==> src/rtl/flag_request_queue.sv <==
// Event queue ahead of a flag/busy crossing: counts events and replays each as a one-cycle flag only while the crossing is idle.
// Latency: event to flag_out is 2 cycles from idle; optional saturating drop counter under FLAG_REQUEST_QUEUE_DROP_CNT_EN.
// Backpressure: busy_in stalls issue; up to 2^CNT_W-1 events held, further events dropped and reported via overflow.
module flag_request_queue #(
    parameter int CNT_W        = 4,
    parameter int BUSY_TIMEOUT = 255
) (
    input  logic             clk,
    input  logic             rst,
    input  logic             event_in,
    input  logic             busy_in,
    input  logic             clr_err,
    output logic             flag_out,
    output logic [CNT_W-1:0] pending,
    output logic             idle,
    output logic             overflow,
    output logic             timeout_err
`ifdef FLAG_REQUEST_QUEUE_DROP_CNT_EN
    ,
    output logic [15:0]      drop_cnt
`endif
);

    typedef enum logic [1:0] {IDLE, ISSUE, WAIT_HI, WAIT_LO} state_t;

    localparam logic [15:0] TOUT = 16'(BUSY_TIMEOUT);

    state_t      stateQ, stateD;
    logic [15:0] waitCnt, waitCntD;
    logic        toutHit;
    logic        decPend, dropEv, incPend;

    always_comb begin
        stateD   = stateQ;
        waitCntD = waitCnt;
        toutHit  = 1'b0;
        case (stateQ)
            IDLE: begin
                if (pending != '0 && !busy_in) begin
                    stateD   = ISSUE;
                    waitCntD = '0;
                end
            end
            ISSUE: stateD = WAIT_HI;
            WAIT_HI: begin
                if (busy_in) begin
                    stateD = WAIT_LO;
                end else if (waitCnt + 16'd1 == TOUT) begin
                    toutHit = 1'b1;
                    stateD  = IDLE;
                end else begin
                    waitCntD = waitCnt + 16'd1;
                end
            end
            WAIT_LO: begin
                if (!busy_in) begin
                    stateD = IDLE;
                end else if (waitCnt + 16'd1 == TOUT) begin
                    toutHit = 1'b1;
                    stateD  = IDLE;
                end else begin
                    waitCntD = waitCnt + 16'd1;
                end
            end
            default: stateD = IDLE;
        endcase
    end

    // A full queue still accepts an event when the same cycle drains one.
    assign decPend = (stateQ == ISSUE);
    assign dropEv  = event_in && (pending == '1) && !decPend;
    assign incPend = event_in && !dropEv;
    assign idle    = (stateQ == IDLE) && (pending == '0);

    always_ff @(posedge clk) begin
        if (rst) begin
            stateQ      <= IDLE;
            waitCnt     <= '0;
            pending     <= '0;
            flag_out    <= 1'b0;
            overflow    <= 1'b0;
            timeout_err <= 1'b0;
        end else begin
            stateQ   <= stateD;
            waitCnt  <= waitCntD;
            flag_out <= (stateD == ISSUE);
            if (incPend && !decPend)
                pending <= pending + CNT_W'(1);
            else if (!incPend && decPend)
                pending <= pending - CNT_W'(1);
            if (dropEv)
                overflow <= 1'b1;
            else if (clr_err)
                overflow <= 1'b0;
            if (toutHit)
                timeout_err <= 1'b1;
            else if (clr_err)
                timeout_err <= 1'b0;
        end
    end

`ifdef FLAG_REQUEST_QUEUE_DROP_CNT_EN
    always_ff @(posedge clk) begin
        if (rst)
            drop_cnt <= '0;
        else if (clr_err)
            drop_cnt <= dropEv ? 16'd1 : 16'd0;
        else if (dropEv && drop_cnt != 16'hFFFF)
            drop_cnt <= drop_cnt + 16'd1;
    end
`endif

endmodule

==> config.mk <==
export PLATFORM = asap7
export DESIGN_NAME = flag_request_queue
export DESIGN_NICKNAME = d
export VERILOG_FILES = /design/src/rtl/flag_request_queue.sv
export SDC_FILE = /design/constraint.sdc
export NUM_CORES = 1
export LEC_CHECK = 0
export ABC_CLOCK_PERIOD_IN_PS = 270
export BUFFER_PORTS_ARGS = -buffer_cell BUFx2_ASAP7_75t_R
export CORE_MARGIN = 1
export CORE_UTILIZATION = 30
export CORNER = BC
export CTS_CLUSTER_DIAMETER = 5
export DETAILED_ROUTE_END_ITERATION = 7
export PLACE_DENSITY = 0.54
export SLEW_MARGIN = 20
export SYNTH_ARGS = -nofsm -noshare
export SYNTH_HDL_FRONTEND = slang
export SYNTH_SLANG_ARGS = --single-unit
==> constraint.sdc <==
# times in ps, capacitances in fF
create_clock -name clk -period 270 [get_ports clk]
set_input_delay 13.5 -clock clk [delete_from_list [all_inputs] [get_ports clk]]
set_output_delay 13.5 -clock clk [all_outputs]
set_load 2 [all_outputs]
==> results_dict.tcl, run 1 <==
set metrics [dict create \
    status "complete, no violations" \
    seq_area_frac_synth 0.308 \
    netlist_area_um2 23.7 \
    yosysMostFrequentCell "INVx1" \
    cts.htree.levels 1 \
    tightest_slew_ps 104 \
    ff2ff_path_depth 7 \
    netlist.area_leader.share 0.308 \
    portBuffers 12 \
    min_path_type "input port to flop" \
    cts.sinks 25 \
    post-place-ws_ps 2.93 \
    gp_congestion 0.541 \
    powerDensity_nw_per_um2 20300 \
    relSlewSlack 0.673 \
    finalCriticalPeriod_ps 264 \
    power_leakage_nw 18.4 \
    crit_path_start_kind "flop" \
    drv_cap 0 \
    cts_resized 0 \
    endpoint_kind "flop" \
    total_power_mw 0.561 \
    yosysUniqueCellTypes 34 \
    timing.final.crit_share 0.976 \
    ys_seq_elements 25 \
    reg2reg_slack_ps 6 \
    crit_path_max_fanout 14 \
    fill_cells 375 \
    hold_depth 4 \
    dp_hpwl_um 330 \
    route.m3.wl_um 219 \
    max_freq_mhz 3790 \
    cts_tree "done" \
    clk_pin_slew_ps 35 \
    syn_area_per_cell_um2 0.122 \
    clock_latency_ps 38 \
    drt-pass1-iter-count 4 \
    p_seq_frac 0.337 \
    grt_max_degree 22 \
    dieHeight_um 10.9 \
    synth_fp_nets 202 \
    finish.instance_area_um2 27.7 \
    yosysWarningCount 1 \
    io_pins 13 \
    nets 228 \
    synth_flop_cell "DFFHQNx1" \
    fin_tns_setup_ps 0 \
    drive_gt1_frac 0.341 \
    grt.overflow.total 0 \
    grt.total_usage 0.0484 \
    max-clock-path-buffers 2 \
    grt_pass1_wl_um 767 \
    routed_wl_um 475 \
    fp.dieW_um 10.9 \
    drc_errors 0 \
    die-area_um2 119 \
    via_count 1782 \
    critPathArrivalTime_ps 293 \
    routed_via_density 6.27 \
    start_util 0.310 \
    synth_area_leaders "DFFHQNx1 31%, INVx1 5.9%, OR3x1 4.8%, AND3x1 3.7%, AND4x1 3.4%" \
    clkPwrFrac 0.157 \
    required_ps 300 \
    drtAntennaViolNets 0 \
    drt-initial-drc-count 7 \
    p_int_mw 0.337 \
    syn_to_final_growth_pct 16.9 \
    root_buffer "BUFx2" \
    worst_slack_ps 6.36 \
    m2_length_um 211 \
    irDropWorstVdd_v 0.00522 \
    syn_inst 195 \
    core-area_um2 76.5 \
    grt_pass1_vias 1665 \
    async_flop_share 0 \
    combPwrFrac 0.506 \
    place_area_um2 26.9 \
    wl_per_cell_um 1.67 \
    rows 32 \
    rsz0062_at_grt "true" \
    switching_power_mw 0.224 \
    synth_largest_area_cell "DFFHQNx1" \
    hold_viol 0 \
    yosys-top-cells-count "32 x INVx1, 25 x DFFHQNx1, 13 x OR3x1" \
    slew_viol_final 0 \
    diodes 0 \
    setup_viol_count_final 0 \
    swShare 0.399 \
    critPathKind "flop to flop" \
    clock-skew-final_ps 3.60 \
    cts_buffers 3 \
    route.m4.wl_um 40 \
]
flip-flops by register name, indices dropped and copies added (netlist names):
name         cells
overflow         1
pending          4
flag_out         1
waitCnt         16
stateQ           2
timeout_err      1
layer usage:
metal / GRT usage / part of all wire / vias to the layer above
M6: 0 / 0 / 0
M7: 0 / 0 / -
M4: 0.0177 / 0.084 / 3
M5: 0.00556 / 0.0063 / 0
M2: 0.116 / 0.44 / 946
M3: 0.0947 / 0.46 / 96
M1: - / - / 737
power by group through the flow:
| stage | sequential, mW | combinational, mW | clock [mW] |
|---|---|---|---|
| finish | 0.189 | 0.284 | 0.0881 |
| global route | 0.191 | 0.299 | 0.0927 |
| floorplan | 0.194 | 0.242 | 0 |
| global placement | 0.195 | 0.281 | 0 |
| CTS | 0.189 | 0.283 | 0.0888 |
| detailed placement | 0.195 | 0.282 | 0 |
placed cells by master (no fill, tap or decap), types with 3 or more instances in the layout:
master	synthesis	layout
AO21x1	6	6
OR2x2	4	4
OA31x2	3	3
XNOR2x2	4	4
OR3x4	3	3
AND3x1	10	10
AND4x2	3	3
AND2x2	9	9
AO221x1	3	3
BUFx3	0	18
AND4x1	8	8
BUFx2	9	16
NAND2x1	7	7
OAI21x1	3	3
OA21x2	5	5
OR3x1	13	13
AOI21x1	4	5
OR4x1	6	6
NOR2x1	9	9
DFFHQNx1	25	25
AOI221x1	4	4
OR5x1	4	4
INVx1	32	32
AO32x1	5	5
final cells by class:
class | count | area (um2) | area share
Timing Repair Buffer | 31 | 2.52 | 0.0910
Multi-Input combinational cell | 128 | 14.2 | 0.512
Clock buffer | 4 | 0.452 | 0.0163
Sequential cell | 25 | 7.29 | 0.263
Tap cell | 64 | 1.87 | 0.0673
Inverter | 32 | 1.40 | 0.0505
final timing paths:
check,start,endpoint
worst min-delay path,clr_err,overflow$_SDFFE_PP0P_
worst min register to register,waitCnt[8]$_SDFFE_PP0P_,waitCnt[8]$_SDFFE_PP0P_
worst max-delay path,waitCnt[4]$_SDFFE_PP0P_,waitCnt[3]$_SDFFE_PP0P_
worst max register to register,waitCnt[4]$_SDFFE_PP0P_,waitCnt[3]$_SDFFE_PP0P_
stage by stage:
step | cells | hold slack [ps] | util
after global placement | 276 | 37.6 | 0.352
final | 284 | 1.22 | 0.362
after global routing | 284 | 0.370 | 0.362
after CTS | 281 | 0.435 | 0.358
after floorplan | 195 | 22.8 | -
after detailed placement | 276 | 37.4 | 0.352
logic make-up (layout without fill, tap and decap cells):
kind of cell    count (synthesis)  after routing  synth area share
simple gates                   82             82             0.333
buf+inv                        43             67            0.0990
compound gates                 38             39             0.209
flops                          25             25             0.308
xor+xnor                        5              5            0.0338
fa+ha+maj                       2              2            0.0172
worst max-delay path, cell delays in order, from the launching register on:
cell and delay [ps]:
DFFHQNx1 48, OR4x1 32, OR5x1 42, OR5x1 41, AOI221x1 17, AO21x2 30
AND4x2 29, AO221x1 15
timing repair:
| item | 4_1_cts | 5_1_grt |
|---|---|---|
| hold buffers | 1 | 0 |
| endpoints found under the setup margin | 0 | 8 |
| setup buffers | 0 | 2 |
| endpoints found under the hold margin | 5 | 0 |
Note: power is estimated with default switching activity, not from simulation.
==> run 2: changes to the inputs <==
--- a/config.mk
+++ b/config.mk
@@ -8,7 +8,7 @@
 export ABC_CLOCK_PERIOD_IN_PS = 270
 export BUFFER_PORTS_ARGS = -buffer_cell BUFx2_ASAP7_75t_R
 export CORE_MARGIN = 1
-export CORE_UTILIZATION = 30
+export CORE_UTILIZATION = 25
 export CORNER = BC
 export CTS_CLUSTER_DIAMETER = 5
 export DETAILED_ROUTE_END_ITERATION = 7
==> run 2 against run 1 <==
  * Power rose by 4.4%
  * Wire length shrank 2.7%
  * Hold slack gained 1.8 ps
  * Non-clock buffer count increased by 2
  * First-iteration DRC count grew to 9.1 times the previous value
  * Utilization is 5.4 points lower
  * Clock skew is 0.17 ps higher
  * Largest power group unchanged
==> results_dict.tcl, run 2 (synthesized netlist as in run 1, its figures left out) <==
set metrics [dict create \
    cp_slowest_cell "DFFHQNx1" \
    critPathArrivalTime_ps 288 \
    crit_path_max_fanout 11 \
    gp_congestion 0.562 \
    post-cts-setup-buffer-count 0 \
    m2_length_um 206 \
    dieHeight_um 11.7 \
    core-area_um2 91.3 \
    combPwrFrac 0.483 \
    diodes 0 \
    rsz0062_at_grt "false" \
    syn_to_final_growth_pct 18.6 \
    drtAntennaViolNets 0 \
    power_leakage_nw 18.6 \
    required_ps 298 \
    drt-initial-drc-count 64 \
    cts.htree.levels 1 \
    irDropWorstVdd_v 0.00428 \
    top_regs "waitCnt (16), pending (4), stateQ (2)" \
    drt-pass1-iter-count 4 \
    drive_gt1_frac 0.348 \
    min_path_type "input port to flop" \
    max_stage_delay_ps 44 \
    via_count 1772 \
    slew_viol_final 0 \
    powerDensity_nw_per_um2 20800 \
    fp.dieW_um 11.7 \
    critPathKind "flop to flop" \
    final_cell_mix "32 x INVx1, 25 x DFFHQNx1, 18 x BUFx2, 18 x BUFx3, 13 x OR3x1" \
    timing.final.crit_share 0.964 \
    route.m3.wl_um 222 \
    finalCriticalPeriod_ps 260 \
    p_int_mw 0.362 \
    max-clock-path-buffers 2 \
    switching_power_mw 0.224 \
    cts.sinks 25 \
    largest_register "waitCnt" \
    nets 229 \
    worstPathCellList "OR4x1 -> OR5x1 -> OR5x1 -> AOI221x1 -> BUFx3 -> AOI21x1 -> OR3x1 -> AOI21x1" \
    relSlewSlack 0.659 \
    grt.total_usage 0.0428 \
    top_layer "M5" \
    endpoint_kind "flop" \
    largest_register_ffs 16 \
    hold_viol 0 \
    grt.overflow.total 0 \
    route.m4.wl_um 30 \
    stdcell_count 291 \
    drv_cap 0 \
    dp_hpwl_um 331 \
    cts_buffers 3 \
    status "complete, no violations" \
    routed_wl_um 462 \
    root_buffer "BUFx2" \
    fin_util 0.308 \
    cts_resized 0 \
    p_seq_frac 0.323 \
    setup_viol_count_final 0 \
    portBuffers 12 \
    swShare 0.382 \
    layout.cells.most_common "INVx1" \
    crit_path_start_kind "flop" \
    start_util 0.260 \
    rows 35 \
    drc_errors 0 \
    die-area_um2 138 \
    clock_latency_ps 39 \
    grt_max_degree 22 \
    max_freq_mhz 3840 \
    placed_cells 284 \
    ctsHoldBuffers 3 \
    clkPwrFrac 0.194 \
    routed_via_density 6.09 \
    grt_pass1_vias 1708 \
    tightest_slew_ps 109 \
    cts_tree "done" \
    clock-skew-final_ps 3.77 \
    clk_pin_slew_ps 36 \
    io_pins 13 \
    wl_per_cell_um 1.59 \
    grt_pass1_wl_um 780 \
]
==> run 2: final timing paths <==
kind / startpoint / endpoint / slack, ps / depth (start not counted)
worst max register to register: waitCnt[5]$_SDFFE_PP0P_ / waitCnt[15]$_SDFFE_PP0P_ / 10 / 8
worst min register to register: waitCnt[7]$_SDFFE_PP0P_ / waitCnt[7]$_SDFFE_PP0P_ / 49 / 1
worst min-delay path: event_in / overflow$_SDFFE_PP0P_ / 3 / 3
worst max-delay path: waitCnt[5]$_SDFFE_PP0P_ / waitCnt[15]$_SDFFE_PP0P_ / 10 / 8
==> run 2: cell type report <==
type,instances,area (um2)
clock buffers,4,0.656
fillers,420,63.2
inverters,32,1.40
multi-input cells,127,14.1
flip-flops and latches,25,7.29
well taps,70,2.04
repair buffers,33,2.67
==> run 2: power by group through the flow <==
stage	combinational, mW	sequential [mW]	clock, mW
global placement	0.284	0.195	0
detailed placement	0.283	0.195	0
finish	0.283	0.190	0.113
floorplan	0.242	0.194	0
CTS	0.285	0.190	0.115
global route	0.298	0.191	0.119
==> run 2: metrics by stage <==
step	area (um2)	power [mW]	setup TNS, ps	setup slack [ps]	hold WS, ps
after CTS	28.1	0.590	0	10.1	2.06
final	28.1	0.586	0	9.65	2.97
after global placement	27.3	0.479	0	16.5	37.8
after global routing	28.1	0.608	0	0.0252	0.263
after floorplan	23.7	0.436	-9.03	-4.58	22.8
after detailed placement	27.3	0.479	0	14.1	38.2
==> run 2: routing by layer <==
metal / up-vias / GRT usage
M3: 64 / 0.0848
M1: 737 / -
M7: - / 0
M4: 4 / 0.0170
M5: 0 / 0.00454
M6: 0 / 0
M2: 967 / 0.101
==> run 2: critical path, delay by kind of cell, from the launching register on <==
| family | cells | cell delay, ps |
|---|---|---|
| simple gates | 4 | 139 |
| flops | 1 | 44 |
| compound gates | 3 | 47 |
| buf+inv | 1 | 18 |
==> run 3: changes to the inputs <==
--- a/config.mk
+++ b/config.mk
@@ -10,6 +10,7 @@
 export CORE_MARGIN = 1
 export CORE_UTILIZATION = 25
 export CORNER = BC
+export CTS_BUF_LIST = BUFx8_ASAP7_75t_R
 export CTS_CLUSTER_DIAMETER = 5
 export DETAILED_ROUTE_END_ITERATION = 7
 export PLACE_DENSITY = 0.54
==> run 3 against run 2 <==
  * Maximum frequency is 1.7% higher
  * Power shrank 1.9%
  * Via count fell by 1.4%
  * Critical path type unchanged
  * Largest cell class unchanged
==> results_dict.tcl, run 3 (synthesized netlist as in run 1, its figures left out) <==
set metrics [dict create \
    placed_cells 284 \
    min_path_type "input port to flop" \
    portBuffers 12 \
    drt-initial-drc-count 57 \
    drc_errors 0 \
    grt_pass1_vias 1696 \
    cts_resized 0 \
    critPathArrivalTime_ps 281 \
    total_power_mw 0.575 \
    fin_tns_setup_ps 0 \
    setup_viol_count_final 0 \
    stdcell_count 289 \
    timing.final.crit_share 0.948 \
    worstPathCellList "OR4x1 -> OR5x1 -> OR5x1 -> AOI221x1 -> BUFx3 -> AOI21x1 -> OR3x1 -> AOI21x1" \
    top_regs "waitCnt (16), pending (4), stateQ (2)" \
    io_pins 13 \
    root_buffer "BUFx8" \
    route.m4.wl_um 32 \
    max-clock-path-buffers 2 \
    status "complete, no violations" \
    drt-pass1-iter-count 4 \
    power_leakage_nw 18.5 \
    routed_wl_um 454 \
    rsz0062_at_grt "false" \
    start_util 0.260 \
    grt.total_usage 0.0425 \
    routed_via_density 6.05 \
    crit_path_max_fanout 11 \
    required_ps 295 \
    slew_viol_final 0 \
    worst_slack_ps 13.9 \
    grt_max_degree 22 \
    nets 227 \
    clk_pin_slew_ps 15 \
    cts_buffers 3 \
    wl_per_cell_um 1.57 \
    max_stage_delay_ps 40 \
    die-area_um2 138 \
    via_count 1748 \
    cp_top_family "simple AND/OR/NAND/NOR gates" \
    cts.htree.levels 1 \
    final_cell_mix "32 x INVx1, 25 x DFFHQNx1, 18 x BUFx3, 13 x OR3x1, 13 x BUFx2" \
    relSlewSlack 0.662 \
    largest_register_ffs 16 \
    drive_gt1_frac 0.342 \
    syn_to_final_growth_pct 17.8 \
    fp.dieW_um 11.7 \
    tightest_slew_ps 108 \
    rows 35 \
    m2_length_um 203 \
    drtAntennaViolNets 0 \
    powerDensity_nw_per_um2 20600 \
    clock_latency_ps 36 \
    core-area_um2 91.3 \
    route.m3.wl_um 216 \
    cp_slowest_cell "OR5x1" \
    gp_congestion 0.562 \
    critPathKind "flop to flop" \
    diodes 0 \
    irDropWorstVdd_v 0.00549 \
    crit_buf_inv 1 \
    hold_viol 0 \
    max_freq_mhz 3910 \
    grt_pass1_wl_um 775 \
    post-place-ws_ps 14.1 \
    layout.cells.most_common "INVx1" \
    finalCriticalPeriod_ps 256 \
    largest_register "waitCnt" \
    cts.sinks 25 \
    crit_path_start_kind "flop" \
    endpoint_kind "flop" \
    dieHeight_um 11.7 \
    drv_cap 0 \
    dp_hpwl_um 331 \
    clock-skew-final_ps 2.00 \
    grt.overflow.total 0 \
    cts_tree "done" \
]
## run 3: cell type report
class                   count  area [um2]
inverters                  32        1.40
clock inverters             1      0.0875
flip-flops and latches     25        7.29
clock buffers               3       0.525
well taps                  70        2.04
multi-input cells         127        14.1
repair buffers             31        2.52
fillers                   423        63.4
## run 3: worst register-to-register path: stages (launching register included)
cell	delay (ps)
DFFHQNx1	39
OR4x1	32
OR5x1	39
OR5x1	40
AOI221x1	17
BUFx3	19
AOI21x1	21
OR3x1	29
AOI21x1	9
## run 3: routing by layer
layer,global-route usage,share of wire,vias up
M7,0,0,-
M6,0,0,0
M5,0.00454,0.0044,0
M4,0.0170,0.070,4
M3,0.0832,0.48,65
M2,0.101,0.45,946
M1,-,-,733
## run 3: timing repair
| action | in CTS | in global routing |
|---|---|---|
| hold buffers | 1 | 0 |
| hold endpoints to repair | 3 | 0 |
| setup endpoints to repair | 0 | 0 |
| setup buffers | 0 | 0 |
## run 3: path summary, 6_finish.rpt
check,startpoint,end,slack [ps],cells past startpoint
worst max-delay path,waitCnt[5]$_SDFFE_PP0P_,waitCnt[15]$_SDFFE_PP0P_,14,8
worst max register to register,waitCnt[5]$_SDFFE_PP0P_,waitCnt[15]$_SDFFE_PP0P_,14,8
worst min register to register,waitCnt[7]$_SDFFE_PP0P_,waitCnt[7]$_SDFFE_PP0P_,47,1
worst min-delay path,clr_err,overflow$_SDFFE_PP0P_,5,4
## run 3: where the power goes
| part | total (mW) | switching [mW] | internal [mW] |
|---|---|---|---|
| clock | 0.103 | 0.0497 | 0.0530 |
| sequential | 0.190 | 0.0173 | 0.173 |
| combinational | 0.282 | 0.158 | 0.125 |
| total | 0.575 | 0.224 | 0.351 |
## run 3: metrics by stage
step	area, um2	hold WS [ps]	util
after global routing	27.9	5.02	0.306
final	27.9	5.50	0.306
after floorplan	23.7	22.8	-
after CTS	27.9	5.48	0.306
after detailed placement	27.3	38.2	0.298
after global placement	27.3	37.8	0.298
